--- config.mk ---
export PLATFORM = asap7
export DESIGN_NAME = ex_mem_hazard_controller
export DESIGN_NICKNAME = d
export VERILOG_FILES = /design/src/rtl/ex_mem_hazard_controller.sv
export SDC_FILE = /design/constraint.sdc
export NUM_CORES = 1
export LEC_CHECK = 0
export ABC_AREA = 1
export BUFFER_PORTS_ARGS = -buffer_cell BUFx2_ASAP7_75t_R
export CAP_MARGIN = 20
export CORE_UTILIZATION = 60
export CORNER = BC
export CTS_CLUSTER_SIZE = 16
export DETAILED_ROUTE_END_ITERATION = 10
export GPL_TIMING_DRIVEN = 1
export MAX_ROUTING_LAYER = M5
export PLACE_DENSITY = 0.92
export SYNTH_ARGS = -nofsm -noshare
export SYNTH_HDL_FRONTEND = slang
export SYNTH_SLANG_ARGS = --single-unit
--- constraint.sdc ---
# times in ps, capacitances in fF
create_clock -name clk -period 541 [get_ports clk]
set_input_delay 27.05 -clock clk [delete_from_list [all_inputs] [get_ports clk]]
set_output_delay 27.05 -clock clk [all_outputs]
set_load 1 [all_outputs]
--- src/rtl/ex_mem_hazard_controller.sv ---
// Stall/flush/bubble sequencer for the RV32IM EX/MEM boundary: divider sequencing,
// load-use interlock, taken-branch flush and a saturating stall-cycle counter.
module ex_mem_hazard_controller #(
  parameter int DIV_LATENCY = 32
) (
  input  logic        clk,
  input  logic        rst,
  input  logic        ex_div_req,
  input  logic        ex_branch_taken,
  input  logic        ex_wb_load,
  input  logic [4:0]  ex_wb_rd,
  input  logic [4:0]  id_rs1,
  input  logic [4:0]  id_rs2,
  input  logic        id_rs1_used,
  input  logic        id_rs2_used,
  output logic        pc_stall,
  output logic        if_id_stall,
  output logic        if_id_flush,
  output logic        id_ex_stall,
  output logic        id_ex_flush,
  output logic        ex_mem_bubble,
  output logic        div_start,
  output logic        div_result_valid,
  output logic [31:0] stall_count
);

  localparam int CNT_W = (DIV_LATENCY > 2) ? $clog2(DIV_LATENCY) : 1;

  typedef enum logic [1:0] {
    IDLE     = 2'd0,
    DIV_BUSY = 2'd1,
    DIV_DONE = 2'd2
  } state_t;

  state_t             state_reg;
  state_t             state_next;
  logic [CNT_W-1:0]   cnt_reg;
  logic [CNT_W-1:0]   cnt_next;
  logic [31:0]        stall_count_reg;
  logic               rs1_match;
  logic               rs2_match;
  logic               load_use;

  // x0 is hard-wired to zero, so a load targeting it can never feed a consumer.
  assign rs1_match = id_rs1_used && (id_rs1 == ex_wb_rd);
  assign rs2_match = id_rs2_used && (id_rs2 == ex_wb_rd);
  assign load_use  = ex_wb_load && (ex_wb_rd != 5'd0) && (rs1_match || rs2_match);

  always_comb begin
    state_next       = state_reg;
    cnt_next         = cnt_reg;
    pc_stall         = 1'b0;
    if_id_stall      = 1'b0;
    if_id_flush      = 1'b0;
    id_ex_stall      = 1'b0;
    id_ex_flush      = 1'b0;
    ex_mem_bubble    = 1'b0;
    div_start        = 1'b0;
    div_result_valid = 1'b0;

    if (!rst) begin
      unique case (state_reg)
        IDLE: begin
          if (ex_div_req) begin
            div_start     = 1'b1;
            pc_stall      = 1'b1;
            if_id_stall   = 1'b1;
            id_ex_stall   = 1'b1;
            ex_mem_bubble = 1'b1;
            cnt_next      = CNT_W'(DIV_LATENCY - 2);
            // The shortest legal latency has no busy cycles at all.
            state_next    = (DIV_LATENCY <= 2) ? DIV_DONE : DIV_BUSY;
          end else if (ex_branch_taken) begin
            // The ID instruction is wrong-path, so any hazard it shows is moot.
            if_id_flush = 1'b1;
            id_ex_flush = 1'b1;
          end else if (load_use) begin
            pc_stall    = 1'b1;
            if_id_stall = 1'b1;
            id_ex_flush = 1'b1;
          end
        end

        DIV_BUSY: begin
          pc_stall      = 1'b1;
          if_id_stall   = 1'b1;
          id_ex_stall   = 1'b1;
          ex_mem_bubble = 1'b1;
          // cnt holds the busy cycles still to go, including this one.
          if (cnt_reg <= CNT_W'(1)) begin
            cnt_next   = '0;
            state_next = DIV_DONE;
          end else begin
            cnt_next   = cnt_reg - CNT_W'(1);
          end
        end

        DIV_DONE: begin
          // ex_div_req is still the same instruction here; never restart on it.
          div_result_valid = 1'b1;
          state_next       = IDLE;
        end

        default: begin
          state_next = IDLE;
          cnt_next   = '0;
        end
      endcase
    end
  end

  always_ff @(posedge clk) begin
    if (rst) begin
      state_reg       <= IDLE;
      cnt_reg         <= '0;
      stall_count_reg <= '0;
    end else begin
      state_reg <= state_next;
      cnt_reg   <= cnt_next;
      if (pc_stall && (stall_count_reg != 32'hFFFF_FFFF)) begin
        stall_count_reg <= stall_count_reg + 32'd1;
      end
    end
  end

  assign stall_count = stall_count_reg;

endmodule

* Yosys cells after proc, flatten, opt, wreduce, memory -nomap -nowiden *
Cells that the tools add are included.

storage, ports and cells
  bits in registers = 39
  bits of input ports = 22
  output and inout bits = 40
  logic and storage cells = 50

operators by class
  add/subtract/negate cells = 2
  order comparisons = 1
  eq/ne operators = 7
  mux-type cells = 26
  bitwise gates (word level) = 1
  reduce and logical (&&, ||, !) cells = 10

operators with widths
  cell                                                  count
  adder 32 x 1 -> 32 bit (second input constant)        1
  inequality test 32 bit (second input constant)        1
  two-way mux 1 bit                                     18
  case mux 5 bit (3 select lines)                       1
  == test 5 bit                                         2
  two-way mux 5 bit                                     2
  <= comparator 5 x 1 -> 1 bit (second input constant)  1
  logical AND 1 bit                                     5
  nonzero test 5 bit                                    1
  subtractor 5 x 1 -> 5 bit (second input constant)     1
  two-way mux 2 bit                                     2
  inequality test 2 bit (second input constant)         2
  case mux 1 bit (2 select lines)                       2
  case mux 2 bit (2 select lines)                       1
  AND reduction 2 bit                                   2
  == test 2 x 1 -> 1 bit (second input constant)        1
  == test 2 bit (second input constant)                 1
  logical NOT 2 bit                                     1
  logical OR 1 bit                                      1
  NOT 1 bit                                             1

* Longest topological paths before layout *
  depth in word-level cells = 10
  mapped depth = 11
  gate-level depth less buffers = 11

* Least setup slack after synthesis *
No wires, ideal clock.

  path type = reg-to-reg
  start point = register stall_count_reg[0], in the netlist stall_count[0]
  end point = register stall_count_reg[25], in the netlist stall_count[25]
  setup time = 13.9 ps
  arrival = 215.2 ps
  required time = 527.1 ps
  setup slack = 312.0 ps
  stages on the path, launching flop included = 10
  buffers on the path = 0
  clock period less this slack = 229.0 ps
  cell sequence = DFFHQNx1 > NOR2x2 > NAND2x1 > NOR2x2 > NAND3x2 > NOR2x1 > AND2x2 > XOR2x2 > NAND2x2 > AOI21x1

on the way
  cells in the longest elaborated chain, start to end = 2
  elaborated cells between the ends (all ways) = 3
  those cells by class = add/sub: 1; eq/ne: 1; reduce/logical: 1

ends and longest elaborated chain
  what                                                            RTL line  text
  from (decl)                                                     39        logic [31:0] stall_count_reg;
  from (signal assigned)                                          121       stall_count_reg <= stall_count_reg + 32'd1;
  branches (longest 2 deep; another with adder 32 x 1 -> 32 bit)  n/a

Parallel ways; which one is timed is not known.
A chain may end at the register's enable or synchronous reset.

* Worst setup path after layout *
  start point = register stall_count_reg[0], in the netlist stall_count[0]
  end point = register stall_count_reg[18], in the netlist stall_count[18]

Same word-level chain as after synthesis.

==> results.cfg <==
[synthesis]
yosysTopAreaCell = DFFHQNx1
avgSynthCellArea_um2 = 0.123
synth_flop_cell = DFFHQNx1
ys_async_sr_fraction = 0
yosys_warnings = 1
synth.top_cell.area_share = 0.248
syn-instance-count = 373
yosysMostFrequentCell = INVx1
synth.area.top_cells = DFFHQNx1 25%, AOI21x1 9.9%, OAI21x1 8.9%
ys_types = 28
synth_common_cells = 50 x INVx1, 43 x NAND2x1, 39 x AOI21x1, 39 x DFFHQNx1, 38 x NOR2x1
syn-num-nets = 395
ys_seq_area_frac = 0.248
ys_seq_elements = 39
syn_area_um2 = 45.8

[drt]
drc = 0
viasPerCell = 6.19
drt-initial-drc-count = 52
routed-via-count = 3047
dr.pass1.iters = 3
final_antenna_net_count = 0
wl_um = 773
avgRoutedWirePerCell_um = 1.57

[setup_path]
cp-end-kind = flip-flop
worstPathRequired_ps = 577
crit_start = stall_count[0]$_SDFFE_PP0P_
regToRegStartpoint = stall_count[0]$_SDFFE_PP0P_
worst_setup_path_start_kind = flip-flop
crit_fanout = 29
worstPathArrival_ps = 398
crit_type = reg2reg

[cells_and_area]
antenna_cells = 0
largest_reg_flops = 32
final_nets = 449
syn_to_final_growth_pct = 12.9
drive_above_1_share = 0.357

[sta]
period_share = 0.669
period_minus_slack_ps = 362
drv_slew = 0
hold_viol_final = 0
rsz0062_at_grt = false
setup_viol = 0
fin_skew_ps = 4.56
slew_headroom = 0.385
tightest_slew_ps = 197
final.setup.tns_ps = 0
fmax_mhz = 2760

[job]
maxCapViolations = 0

[floorplanning]
ioPinCount = 62
initial_core_util = 0.610
die_y_um = 10.7
fp.dieW_um = 10.7
rows = 32
coreArea_um2 = 75.1
die_area_um2 = 115

[global_route]
grt_use_total = 0.115
gr-total-overflow = 0
grt_pass1_wl_mm = 1.32
grt_pass1_vias = 3155
grt_start_max_net_pins = 37

[placement]
place_hpwl_um = 603
place_congestion = 0.580
place.port_buffers = 61

[pwr]
leakage_uw = 0.0326
finalPower_uw = 272
irDropWorstVdd_mv = 1.82
p_per_area_mw_per_mm2 = 5260

[clock_tree]
cts_made_buffers = 5
clockBufferDepth = 2
cts_sinks = 39
cts_tree = built
cts_max_level = 2
hold_buffers = 0
cts_setup_buffers = 0
cts.clk_slew.worst_paths_ps = 30
ctsResizeCount = 0
clock_latency_ps = 41
cts-root-buf = BUFx2

[min_path]
worst_hold_path_type = in2reg
worstHoldStart = ex_div_req

[outcome]
status = finished clean
[where the power goes]
part	switching [µW]	internal [µW]	leakage [µW]
sequential	5.91	114	0.00639
clock	39.1	51.9	0.000946
combinational	35.5	25.4	0.0252
total	80.5	192	0.0326
[kinds of logic (layout without fill, tap and decap cells)]
| family | count (synthesis) | in the layout | synth area share |
|---|---|---|---|
| and+or+nand+nor | 147 | 147 | 0.344 |
| AOI/OAI and AO/OA | 89 | 89 | 0.221 |
| buffers and inverters | 70 | 125 | 0.0887 |
| DFF | 39 | 39 | 0.248 |
| xor gates and xnor gates | 28 | 28 | 0.0980 |
[worst max-delay path, stage by stage (launching register included)]
cell,delay (ps)
DFFHQNx1,58
NOR2x2,20
NAND3x2,16
NOR3x2,20
NAND3x2,17
NOR3x2,61
NOR2x2,110
NAND2x1,31
AOI21x1,9
[path summary, 6_finish.rpt]
check        slack (ps)                           end  cells past startpoint
min reg2reg          48  stall_count[30]$_SDFFE_PP0P_                      3
min                  15       cnt_reg[4]$_SDFFE_PP0P_                      4
max                 179  stall_count[18]$_SDFFE_PP0P_                      8
max reg2reg         179  stall_count[18]$_SDFFE_PP0P_                      8
[per-layer routing]
metal,part of all wire,GRT usage,wire (µm),vias up
M7,0,-,0,-
M6,0,-,0,0
M5,0.022,0.0216,17,0
M4,0.074,0.0319,57,27
M3,0.52,0.187,404,125
M2,0.38,0.186,294,1616
M1,-,-,-,1279
[per-stage QoR]
step,cells,utilization,hold WS (ps),area [µm²],worst slack [ps]
after floorplan,373,-,41.4,45.8,312
after global placement,484,0.674,46.7,50.7,156
after detailed placement,484,0.674,47.3,50.7,153
after CTS,492,0.689,14.4,51.8,179
after global routing,492,0.689,15.6,51.8,163
final,492,0.689,15.0,51.8,179
[cell type report]
type,count,area [µm²]
Clock buffer,8,1.11
Fill cell,403,23.4
Inverter,55,2.48
Multi-Input combinational cell,264,30.4
Sequential cell,39,11.4
Tap cell,64,1.87
Timing Repair Buffer,62,4.53
[placed cells by master (no fill, tap or decap)]
master / Yosys / routed
AND2x2: 11 / 11
NAND3x2: 4 / 4
OA211x2: 2 / 2
DFFHQNx1: 39 / 39
AO21x1: 5 / 5
INVx1: 50 / 50
OAI21x1: 35 / 35
NOR2x1: 38 / 38
NAND3x1: 1 / 1
NAND2x1: 43 / 43
XNOR2x2: 6 / 6
BUFx24: 0 / 1
BUFx12: 0 / 1
AOI21x1: 39 / 39
OR4x1: 2 / 2
NOR3x1: 3 / 3
AND4x1: 2 / 2
BUFx3: 3 / 1
XOR2x2: 22 / 22
BUFx2: 9 / 67
NAND2x2: 20 / 20
OR2x2: 1 / 1
AND3x1: 17 / 17
INVx2: 5 / 5
NOR3x2: 2 / 2
AO32x1: 1 / 1
OA21x2: 7 / 7
NOR2x2: 3 / 3
Note: power is estimated with default switching activity, not from simulation.
